--- src/rtl/serial_add_pkg.sv ---
// Shared types and constants for the bit-serial adder controller.
package serial_add_pkg;

  localparam int unsigned DEFAULT_WIDTH = 8;

  typedef enum logic [1:0] {
    IDLE = 2'd0,
    RUN  = 2'd1,
    DONE = 2'd2
  } state_e;

endpackage

--- src/rtl/fa_bit.sv ---
// Combinational 1-bit full-adder cell.
module fa_bit (
  input  logic x,
  input  logic y,
  input  logic ci,
  output logic s,
  output logic co
);

  assign s  = x ^ y ^ ci;
  assign co = (x & y) | (x & ci) | (y & ci);

endmodule

--- src/rtl/serial_add_ctrl.sv ---
// Bit-serial adder: {cout,sum} = a + b + cin, one full-adder cell per cycle, LSB first.
module serial_add_ctrl
  import serial_add_pkg::*;
#(
  parameter int unsigned WIDTH = DEFAULT_WIDTH
) (
  input  logic             clk,
  input  logic             rst_n,
  input  logic             start,
  input  logic [WIDTH-1:0] a,
  input  logic [WIDTH-1:0] b,
  input  logic             cin,
  output logic             busy,
  output logic             done,
  output logic [WIDTH-1:0] sum,
  output logic             cout
);

  // One extra bit so the counter can reach WIDTH on the last edge without wrapping.
  localparam int unsigned CntW = $clog2(WIDTH) + 1;
  localparam logic [CntW-1:0] LastCnt = CntW'(WIDTH - 1);

  state_e           state_q;
  logic [WIDTH-1:0] a_q, b_q, sum_q;
  logic [CntW-1:0]  cnt_q;
  logic             carry_q, cout_q, busy_q, done_q;
  logic             fa_s, fa_co;

  fa_bit u_fa (
    .x (a_q[0]),
    .y (b_q[0]),
    .ci(carry_q),
    .s (fa_s),
    .co(fa_co)
  );

  always_ff @(posedge clk or negedge rst_n) begin
    if (!rst_n) begin
      state_q <= IDLE;
      a_q     <= '0;
      b_q     <= '0;
      sum_q   <= '0;
      cnt_q   <= '0;
      carry_q <= 1'b0;
      cout_q  <= 1'b0;
      busy_q  <= 1'b0;
      done_q  <= 1'b0;
    end else begin
      unique case (state_q)
        IDLE: begin
          if (start) begin
            state_q <= RUN;
            busy_q  <= 1'b1;
            a_q     <= a;
            b_q     <= b;
            carry_q <= cin;
            cnt_q   <= '0;
            sum_q   <= '0;
            cout_q  <= 1'b0;
          end
        end
        RUN: begin
          sum_q   <= {fa_s, sum_q[WIDTH-1:1]};
          a_q     <= a_q >> 1;
          b_q     <= b_q >> 1;
          carry_q <= fa_co;
          cnt_q   <= cnt_q + CntW'(1);
          if (cnt_q == LastCnt) begin
            state_q <= DONE;
            done_q  <= 1'b1;
            cout_q  <= fa_co;
          end
        end
        DONE: begin
          state_q <= IDLE;
          busy_q  <= 1'b0;
          done_q  <= 1'b0;
        end
        default: begin
          state_q <= IDLE;
          busy_q  <= 1'b0;
          done_q  <= 1'b0;
        end
      endcase
    end
  end

  assign busy = busy_q;
  assign done = done_q;
  assign sum  = sum_q;
  assign cout = cout_q;

endmodule

--- config.mk ---
export PLATFORM = asap7
export DESIGN_NAME = serial_add_ctrl
export DESIGN_NICKNAME = d
export VERILOG_FILES = /design/src/rtl/serial_add_pkg.sv /design/src/rtl/fa_bit.sv /design/src/rtl/serial_add_ctrl.sv
export SDC_FILE = /design/constraint.sdc
export NUM_CORES = 1
export LEC_CHECK = 0
export BUFFER_PORTS_ARGS = -buffer_cell BUFx2_ASAP7_75t_R
export CAP_MARGIN = 20
export CORE_AREA = 1 1 7.6 7.8
export CORNER = TC
export CTS_BUF_LIST = BUFx2_ASAP7_75t_R
export CTS_CLUSTER_SIZE = 40
export DETAILED_ROUTE_END_ITERATION = 12
export DIE_AREA = 0 0 8.6 8.8
export HOLD_SLACK_MARGIN = 15.0
export PLACE_DENSITY = 0.81
export SYNTH_ARGS = -nofsm -noshare
export SYNTH_HDL_FRONTEND = slang
export SYNTH_HIERARCHICAL = 1
export SYNTH_MINIMUM_KEEP_SIZE = 0
export SYNTH_SLANG_ARGS = --single-unit
--- constraint.sdc ---
# times in ps, capacitances in fF
create_clock -name clk -period 285 [get_ports clk]
set_clock_uncertainty 10 [all_clocks]
set_input_delay 28.5 -clock clk [delete_from_list [all_inputs] [get_ports clk]]
set_output_delay 28.5 -clock clk [all_outputs]
set_load 1 [all_outputs]
* Yosys cells after proc, flatten, opt, wreduce, memory -nomap -nowiden
Cells that the tools add are included.
Storage, ports and cells: word-level logic and storage cells 50, register bits after elaboration 34, output and inout bits 11, bits of input ports 20
Cells by class: equality and inequality tests 4, add/sub/neg operators 1, reduce and logical (&&, ||, !) cells 7, multiplexer cells 20, bitwise logic cells 9
Operators by type and width (count):
- case mux 8 bit (2 select lines) | 3
- two-way mux 8 bit | 3
- case mux 1 bit (2 select lines) | 4
- case mux 4 bit (2 select lines) | 1
- AND reduction 2 bit | 4
- two-way mux 1 bit | 5
- adder 4 x 1 -> 4 bit, second input constant | 1
- equality test 4 x 3 -> 1 bit, second input constant | 1
- two-way mux 2 bit | 2
- two-way mux 4 bit | 1
- != test 2 bit, second input constant | 2
- case mux 2 bit (2 select lines) | 1
- bitwise AND 1 bit | 3
- AND reduction 3 bit | 1
- equality test 2 x 1 -> 1 bit, second input constant | 1
- zero test 2 bit | 1
- inverter 1 bit | 2
- OR 1 bit | 2
- nonzero test 2 bit | 1
- bitwise XOR 1 bit | 2

* Longest topological paths before layout
Gate-level depths: netlist (run 1).
depth after elaboration 5, gate-level depth with buffers 6

* Hierarchy
Netlist (run 1), hierarchy kept.
By module, submodules not included:
- serial_add_ctrl | area an instance 24.057 um2, times used 1, cells each 161
- fa_bit | area an instance 0.350 um2, times used 1, cells each 3

* Worst setup path before layout (run 1)
No wires, ideal clock.
path type register -> register, start point reg state_q[0], end point reg b_q[2], path slack 53.8 ps, stages on the path, launching flop included 6, data arrival time 197.1 ps, period minus slack after synthesis 231.2 ps, path through DFFASRHQNx1 -> BUFx4f -> BUFx3 -> OR3x1 -> OA211x2 -> AOI21x1
On the way: longest elaborated chain between the ends 3, elaborated cells between the ends (all ways) 6
Ends and longest elaborated chain:
- from (decl) | RTL line serial_add_ctrl.sv:23 | state_e state_q;
- from (signal assigned) | RTL line serial_add_ctrl.sv:39 | state_q <= IDLE;
- from (signal assigned) | RTL line serial_add_ctrl.sv:52 | state_q <= RUN;
- from (signal assigned) | RTL line serial_add_ctrl.sv:69 | state_q <= DONE;
- equality test 2 x 1 -> 1 bit or zero test 2 bit (tied branches) | RTL line serial_add_ctrl.sv:49 | unique case (state_q)
- nonzero test 2 bit (no line) or != test 2 bit (tied branches)
- AND reduction 2 bit (no line)
- to (signal assigned) | RTL line serial_add_ctrl.sv:65 | b_q <= b_q >> 1;
- to (decl) | RTL line serial_add_ctrl.sv:24 | logic [WIDTH-1:0] a_q, b_q, sum_q;
Several ways; a longest one is shown, not always the timed one. A chain may end at the register's enable or synchronous reset.

* Final worst setup path (run 1)
start point reg state_q[1], end point reg a_q[7]
On the way: longest elaborated chain between the ends 3, elaborated cells between the ends (all ways) 6
Ends and longest elaborated chain:
- equality test 2 x 1 -> 1 bit or zero test 2 bit (tied branches) | RTL line serial_add_ctrl.sv:49
- nonzero test 2 bit (no line) or != test 2 bit (tied branches)
- AND reduction 2 bit (no line)
- to (signal assigned) | RTL line serial_add_ctrl.sv:64 | a_q <= a_q >> 1;
- to (decl) | RTL line serial_add_ctrl.sv:24
Several ways; a longest one is shown, not always the timed one.

==> results.yml, run 1 <==
power_and_ir_drop:
  p_leak_nw: 18.9
  seqPwrFrac_pct: 38.4
  p_int_mw: 0.439
  pwr-share-clk_pct: 9.8
  comb_power_share_pct: 51.9
  p_sw_mw: 0.264
  ir_drop_mv: 4.97
  total_power_mw: 0.703
  pwr_density_cell_nw_per_um2: 22500
  swShare_pct: 37.6
clock_network:
  cts_sinks: 34
  clockBufferDepth: 2
  cts_tree: "done"
  cts-root-buf: "BUFx2"
  clock_latency_ps: 51
  postCtsSetupBuffers: 0
  htreeDepth: 2
  cts_made_buffers: 5
  path_clk_slew_ps: 31
timing:
  relSlewSlack_pct: 54.4
  setup_viol: 0
  finalWorstSetupSlack_ps: 25.2
  period_needed_ps: 260
  worst_pin_slew_ps: 146
  hold_slack_ps: 17.5
  fmax_ghz: 3.85
  hold_viol: 0
  rsz0062_at_grt: "no"
  tns_ps: 0
  fin_crit_sh_pct: 91.2
  slew_violations: 0
synth:
  synth_comb_area_leader: "compound AO/OA/AOI/OAI gates"
  synthSimpleGateAreaFrac_pct: 8.60
  syn_area_sq_um: 24.4
  synth_cell_types: 25
  avgSynthCellArea_sq_um: 0.149
  synth.yosys.warnings: 33
  synth_xor_xnor_area_share_pct: 0
  synthAdderAreaFrac_pct: 0.836
  syn_inst: 164
  yosysSeqAreaShare_pct: 52.8
  synth_compound_area_share_pct: 25.7
  ys_ff_latch: 34
route:
  dr_wl_m3_um: 209
  postRouteAntennaNets: 0
  drt-total-wl_um: 440
  drt_pass1_iterations: 4
  post_drt_wl_per_cell_um: 1.46
  dr_wl_m4_um: 47
  wl_m2_um: 163
  drc: 0
  drt_iter0_drc: 30
  viasPerCell: 6.12
  via_count: 1848
placed_design:
  dp_worst_setup_slack_ps: 41.6
  dp.cells: 270
  gp_congestion: 0.516
  hpwl_um: 318
  placed_cell_area_sq_um: 28.9
  io_buffers: 30
layout:
  final_util_pct: 73.7
  nets: 274
  drive_above_1_share_pct: 37.0
  antenna_cells: 0
  synthToLayoutAreaGrowth_pct: 27.9
  stdcell_count: 302
  final_cell_area_sq_um: 31.2
critical_path:
  worstSetupPathType: "reg -> reg"
  required_ps: 311
  cp.arrival_ps: 286
  cp-end-kind: "flop"
  start_kind: "flop"
  critPathMaxFanout: 16
global_routing:
  gr-total-overflow: 0
  grt_pass1_wl_um: 764
  first_global_vias: 1768
  grt_usage_pct: 7.89
  grt_max_degree: 35
die:
  std_cell_rows: 24
  chipWidth_um: 8.60
  start_util_pct: 57.6
  die_area_sq_um: 75.7
  coreArea_sq_um: 42.3
  die_h_um: 8.80
  io_pins: 31
run_status:
  status: "complete, no violations"
hold_path:
  hold_class: "in -> reg"
run:
  drv_cap: 0
[layout make-up]
type,instances,area (sq um)
Inverter,38,1.78
Fill cell,211,11.1
Clock buffer,5,0.365
Timing Repair Buffer,60,4.52
Tie cell,34,1.49
Sequential cell,34,12.9
Multi-Input combinational cell,80,8.59
Tap cell,48,1.40
Clock inverter,3,0.190
[power by group through the flow]
stage,combinational (mW),clock (mW),sequential (mW)
after floorplan,0.314,0,0.267
after global placement,0.351,0,0.273
final,0.365,0.0686,0.270
after global routing,0.386,0.0727,0.274
after CTS,0.365,0.0694,0.270
after detailed placement,0.358,0,0.275
[layout by cell type, fill, tap and decap left out]
cell         count
AO21x1           6
INVx1           34
AND3x1           3
INVx3            3
OA21x2           4
FAx1             1
BUFx2           59
AND2x2           2
INVx2            3
OR3x1           15
OA211x2         14
DFFASRHQNx1     34
OR2x2            2
AO221x1          2
TIEHIx1         34
BUFx6f           1
NAND2x1          1
AO22x1           3
BUFx3            5
INVx4            1
AO32x1          11
OAI21x1          1
NOR2x1           1
AOI21x1         14
[Yosys cell counts, drive strengths merged]
master	n	area share, %
OA21	4	1.7
OR3	15	5.4
AND3	3	1.1
AO21	6	2.2
AO32	11	5.3
AND2	2	0.72
OR2	2	0.72
INV	38	7.3
NOR2	1	0.36
AOI21	14	6.7
NAND2	1	0.36
OAI21	1	0.48
TIEHI	1	0.18
OA211	14	6.7
DFFASRHQN	34	53
AO22	3	1.6
FA	1	0.84
BUF	11	4.5
AO221	2	1.2
[worst paths after layout]
check,from,to,slack [ps],depth (start not counted)
min,a[4],a_q[4],18,5
max in group asynchronous,rst_n,state_q[1],211,3
max reg2reg,state_q[1],a_q[7],25,5
max,state_q[1],a_q[7],25,5
min reg2reg,a_q[5],a_q[5],45,1
min in group asynchronous,rst_n,b_q[4],20,3
[sequential cells by signal, indices dropped and copies added (netlist names), 2 cells and up]
signal and cells:
a_q 8, state_q 2, cnt_q 4, b_q 8, sum 8
[cell families (layout without fill, tap and decap cells)]
| logic type | count (synthesis) | in the layout |
|---|---|---|
| flops | 34 | 34 |
| buf+inv | 49 | 106 |
| simple gates | 24 | 24 |
| fa+ha+maj | 1 | 1 |
| other cells | 1 | 34 |
| compound gates | 55 | 55 |
[critical path: stages (launching register included)]
cell and delay, ps:
DFFASRHQNx1 89, INVx4 30, AO21x1 31, BUFx6f 31
AO32x1 31, BUFx2 19
[repair_timing]
action                     CTS  global route
setup endpoints to repair    0             0
hold buffers                24             0
gates resized for setup      0             0
hold endpoints to repair    52             0
[metal layers]
metal | share of wire [%] | vias to the layer above | track usage [%]
M7 | 0 | - | 0
M6 | 0 | 0 | 0
M5 | 4.3 | 0 | 3.68
M4 | 11 | 18 | 2.52
M3 | 48 | 127 | 14.9
M2 | 37 | 1004 | 17.7
M1 | - | 699 | -
(Power assumes the default switching activity.)
==> inputs of run 2 (changes only) <==
Settings changed: ABC_AREA set to 1, CORE_AREA 1 1 7.6 7.8 to 1 1 7.8 8, DIE_AREA 0 0 8.6 8.8 to 0 0 8.8 9.
==> run 2 against run 1 <==
  * Sequential power decreased by 2%
  * Global-route usage decreased by 0.12 points
  * Die area increased by 4.7%
  * Hold slack improved by 0.51 ps
  * Count of clock-buffer cells in the layout unchanged
  * Via count increased by 3.2%
  * Combinational power increased by 7.7%
  * Critical path type unchanged
  * Largest cell class unchanged
==> results.yml, run 2 <==
synth:
  syn_area_sq_um: 26.0
  yosysSeqAreaShare_pct: 49.5
  ys_ff_latch: 34
  yosys-top-cells-count: "DFFASRHQNx1, INVx1, OAI21x1, NOR2x1, NAND2x1"
  async_reset_ff_share_pct: 100
  syn_inst: 173
  avgSynthCellArea_sq_um: 0.150
  yosys.area.top_type: "DFFASRHQNx1"
  synth_ff_type: "DFFASRHQNx1"
  yosysTopAreaCellShare_pct: 49.5
  yosysMostFrequentCell: "DFFASRHQNx1"
  ys_top_cells_by_area: "DFFASRHQNx1, OAI21x1, AO22x2, INVx1, NOR2x1"
  synth.yosys.warnings: 33
  synth_cell_types: 25
route:
  drc: 0
  dr_wl_m3_um: 233
  wl_m2_um: 159
  postRouteAntennaNets: 0
  drt_iter0_drc: 45
  drt-total-wl_um: 464
  via_count: 1908
  viasPerCell: 5.70
  post_drt_wl_per_cell_um: 1.39
  dr_wl_m4_um: 49
  drt_pass1_iterations: 2
timing:
  hold_slack_ps: 18.0
  setup_viol: 0
  period_needed_ps: 262
  hold_viol: 0
  tns_ps: 0
  worst_pin_slew_ps: 148
  finalWorstSetupSlack_ps: 23.0
  relSlewSlack_pct: 53.7
  fin_crit_sh_pct: 91.9
  fmax_ghz: 3.82
  slew_violations: 0
  rsz0062_at_grt: "no"
clock_network:
  cts-root-buf: "BUFx2"
  cts_tree: "done"
  cts_sinks: 34
  clockBufferDepth: 2
  cts_made_buffers: 5
  htreeDepth: 2
  clock_latency_ps: 53
  path_clk_slew_ps: 32
placed_design:
  io_buffers: 30
  dp.cells: 284
  dp_worst_setup_slack_ps: 19.0
  gp_congestion: 0.483
  hpwl_um: 305
global_routing:
  grt_max_degree: 35
  first_global_vias: 1738
  gr-total-overflow: 0
  grt_pass1_wl_um: 768
  grt_usage_pct: 7.77
layout:
  stdcell_count: 335
  fillers: 229
  ff_latch_area_sq_um: 12.9
  synthToLayoutAreaGrowth_pct: 32.4
  nets: 305
  drive_above_1_share_pct: 38.2
  multi_input_area_sq_um: 10.4
  final_common_cell: "BUFx2"
  antenna_cells: 0
  final_cell_mix: "BUFx2, DFFASRHQNx1, TIEHIx1, INVx1, OAI21x1"
power_and_ir_drop:
  pwr_density_cell_nw_per_um2: 21100
  p_leak_nw: 22.2
  ir_drop_mv: 4.38
hold_path:
  hp-start: "cin"
  whs_endpoint: "carry_q"
  holdPathStages: 5
  hold_class: "in -> reg"
critical_path:
  rr_worst_depth: 7
  crit_buf_inv: 4
  cp.arrival_ps: 290
  critPathSlowestCell: "DFFASRHQNx1"
  cp-end-kind: "flop"
  max_stage_delay_ps: 60
  worstSetupPathType: "reg -> reg"
  crit_chain: "BUFx3, INVx5, NOR2x2, NOR2x2, BUFx3, AO22x2, BUFx2"
  critPathMaxFanout: 11
  r2r-start: "state_q[1]"
  required_ps: 313
  r2r-end: "a_q[7]"
  start_kind: "flop"
  cp_top_family: "buffers and inverters"
  rrSetupSlack_ps: 23
die:
  io_pins: 31
  die_h_um: 9
  die_area_sq_um: 79.2
  std_cell_rows: 25
  start_util_pct: 57.1
  chipWidth_um: 8.80
  coreArea_sq_um: 45.6
run:
  drv_cap: 0
run_status:
  status: "complete, no violations"
==> run 2: changes by cell type in the layout (fill, tap and decap cells not counted), sizes merged, moves of 6 or more <==
cell and change:
OAI21 +20, BUF +19, NAND2 +14, OA211 -14, NOR2 +13, AO32 -11, AOI21 -9, OR3 -9
AO22 +7, AOI22 +6
==> run 2: layout make-up <==
class | count | share of cell area [%]
clock buffer | 5 | 1.06
sequential | 34 | 37.4
clock inverter | 3 | 0.550
tie | 34 | 4.32
timing repair buffer | 79 | 17.2
tap | 50 | 4.23
inverter | 37 | 5.08
multi-input combinational | 93 | 30.1
==> run 2: cells by family after synthesis <==
family,share of synthesized area [%]
AOI/OAI and AO/OA,24.0
adders and majority gates,0.784
buffers and inverters,10.4
DFF,49.5
other,0.168
and+or+nand+nor,15.1
==> run 2: power by group <==
group          internal [mW]  switching (mW)
sequential             0.229          0.0362
combinational          0.167           0.226
clock                 0.0211          0.0479
total                  0.417           0.311
==> run 2: repair_timing <==
item / in CTS / in global routing
setup buffers: 0 / 2
endpoints found under the hold margin: 52 / 2
setup endpoints to repair: 0 / 1
hold buffers: 39 / 2
gates resized for setup: 0 / 0
==> run 2: routing by layer <==
metal  vias up  part of all wire, %  GRT usage [%]
M7           -                    0              0
M6           0                    0              0
M5           2                  4.5           3.15
M4          27                   11           3.02
M3         108                   50           15.7
M2        1035                   34           16.2
M1         736                    -              -
==> run 2: how the worst max path moves through the flow <==
| stage | startpoint | endpoint | slack, ps | cells after the start |
|---|---|---|---|---|
| global route | state_q[1] | a_q[7] | 18 | 7 |
| finish | state_q[1] | a_q[7] | 23 | 7 |
| detailed placement | state_q[1] | cnt_q[1] | 19 | 5 |
| floorplan | state_q[1] | sum[3] | 55 | 6 |
| global placement | state_q[1] | cnt_q[1] | 23 | 5 |
| CTS | state_q[1] | a_q[7] | 6 | 6 |
==> run 2: stage by stage <==
step	power (mW)	utilization, %	instance area (sq um)
floorplan	0.597	-	27.5
global placement	0.648	67.5	30.7
detailed placement	0.651	67.5	30.7
CTS	0.728	74.9	34.1
global route	0.756	75.6	34.5
finish	0.728	75.6	34.5
==> run 2: tightest hold or removal path, cell delays in order <==
cell	delay (ps)
BUFx2	15
BUFx2	17
BUFx2	18
AOI21x1	11
AOI21x1	9
==> inputs of run 3 (changes only) <==
Settings changed: CORE_AREA 1 1 7.8 8 to 1 1 7.6 7.8, DIE_AREA 0 0 8.8 9 to 0 0 8.6 8.8, PLACE_DENSITY 0.81 to 0.85.
Clock period 285 ps to 314 ps, I/O delays scaled along.
==> run 3 against run 2 <==
  * Global-route usage increased by 0.33 points
  * Critical path depth decreased by 2
  * Sequential power decreased by 7.9%
  * Core utilization increased by 4.1 points
  * Fmax decreased by 9.1%
  * First-iteration DRC count decreased by 78%
  * Register-to-register slack improved by 3 ps
  * Routed wire length decreased by 2.6%
  * Power decreased by 10%
  * Count of clock-buffer cells in the layout unchanged
  * Non-clock buffer count decreased by 8
==> results.yml, run 3 (synthesized netlist as in run 2, its figures left out) <==
global_routing:
  grt_use_m3_pct: 16.3
  gr-total-overflow: 0
  m2_usage_pct: 16.9
  first_global_vias: 1801
  grt_pass1_wl_um: 777
  grt_max_degree: 35
  grtUsagem4_pct: 3.06
  grt_usage_pct: 8.09
  busiest_layer: "M2"
timing:
  slew_violations: 0
  hold_viol: 0
  tns_ps: 0
  fmax_ghz: 3.47
  fin_crit_sh_pct: 91.8
  setup_viol: 0
  period_needed_ps: 288
  rsz0062_at_grt: "no"
  relSlewSlack_pct: 54.9
  worst_pin_slew_ps: 144
die:
  io_pins: 31
  coreArea_sq_um: 42.3
  std_cell_rows: 24
  chipWidth_um: 8.60
  die_area_sq_um: 75.7
  die_h_um: 8.80
  start_util_pct: 61.5
clock_network:
  clock_latency_ps: 53
  postCtsSetupBuffers: 0
  cts_resized: 0
  htreeDepth: 2
  cts-root-buf: "BUFx2"
  cts_made_buffers: 5
  ctsHoldBuffers: 36
  path_clk_slew_ps: 31
  cts_tree: "done"
  clockBufferDepth: 2
  cts_sinks: 34
route:
  drt_pass1_iterations: 2
  drt_iter0_drc: 10
  drt-total-wl_um: 452
  dr_wl_m3_um: 233
  via_count: 1855
  wl_m2_um: 150
  viasPerCell: 5.71
  post_drt_wl_per_cell_um: 1.39
  drc: 0
  dr_wl_m4_um: 46
  postRouteAntennaNets: 0
critical_path:
  critPathMaxFanout: 11
  cp.arrival_ps: 316
  worstSetupPathType: "reg -> reg"
  start_kind: "flop"
  required_ps: 341
  cp-end-kind: "flop"
  max_stage_delay_ps: 93
  critPathSlowestCell: "DFFASRHQNx1"
  crit_chain: "AND2x2, NOR2x2, BUFx6f, AO22x2, BUFx2"
layout:
  final_cell_mix: "BUFx2, DFFASRHQNx1, TIEHIx1, INVx1, OAI21x1"
  fillers: 190
  final_util_pct: 79.7
  final_common_cell: "BUFx2"
  antenna_cells: 0
  stdcell_count: 325
  synthToLayoutAreaGrowth_pct: 29.7
  drive_above_1_share_pct: 36.5
  nets: 297
placed_design:
  hpwl_um: 318
  io_buffers: 30
  dp.cells: 280
  gp_congestion: 0.513
run_status:
  status: "complete, no violations"
power_and_ir_drop:
  pwr_density_cell_nw_per_um2: 19400
  total_power_mw: 0.655
  p_leak_nw: 21.3
  ir_drop_mv: 4.29
run:
  drv_cap: 0
hold_path:
  hold_class: "in -> reg"
run 3: cell types whose count changed in the layout (fill, tap and decap cells not counted), sizes merged:
cell / before / now
BUF: 84 / 76
run 3: cell type report:
cell class	instances	area, sq um	area share (%)
clock buffers	5	0.365	1.08
clock inverters	3	0.190	0.562
inverters	37	1.75	5.18
multi-input cells	93	10.4	30.8
flip-flops and latches	34	12.9	38.2
well taps	48	1.40	4.15
tie cells	34	1.49	4.41
repair buffers	71	5.29	15.7
run 3: final timing paths:
kind | depth (start not counted) | from | endpoint | slack, ps
worst min-delay path | 5 | a[4] | a_q[4] | 18
max in group asynchronous | 3 | rst_n | a_q[3] | 239
min in group asynchronous | 3 | rst_n | b_q[4] | 21
worst max register to register | 5 | state_q[1] | b_q[7] | 26
worst min register to register | 1 | a_q[1] | a_q[1] | 47
worst max-delay path | 5 | state_q[1] | b_q[7] | 26
run 3: report_power, final:
group          leakage [nW]  switching (mW)  internal (mW)
clock network         0.520          0.0425         0.0191
registers              5.70          0.0364          0.208
logic                  15.1           0.202          0.147
run 3: metal layers:
layer,part of all wire [%],vias to the layer above
M1,-,720
M2,33,994
M3,52,115
M4,10,26
M5,4.9,0
M6,0,0
M7,0,-
run 3: worst max-delay path: cells and delay by family (launching register included):
kind	cells	cell delay, ps
AND/OR/NAND/NOR	2	89
AO/OA/AOI/OAI	1	25
buffers and inverters	2	53
flip-flops	1	93
run 3: through the flow:
stage | cell area, sq um | setup WS, ps | hold slack, ps
after floorplan | 27.5 | 83.5 | 0.237
after global placement | 30.5 | 49.7 | 47.1
after detailed placement | 30.5 | 45.3 | 47.2
final | 33.8 | 25.6 | 18.1
after CTS | 33.7 | 27.1 | 16.9
after global routing | 33.8 | 20.5 | 16.1
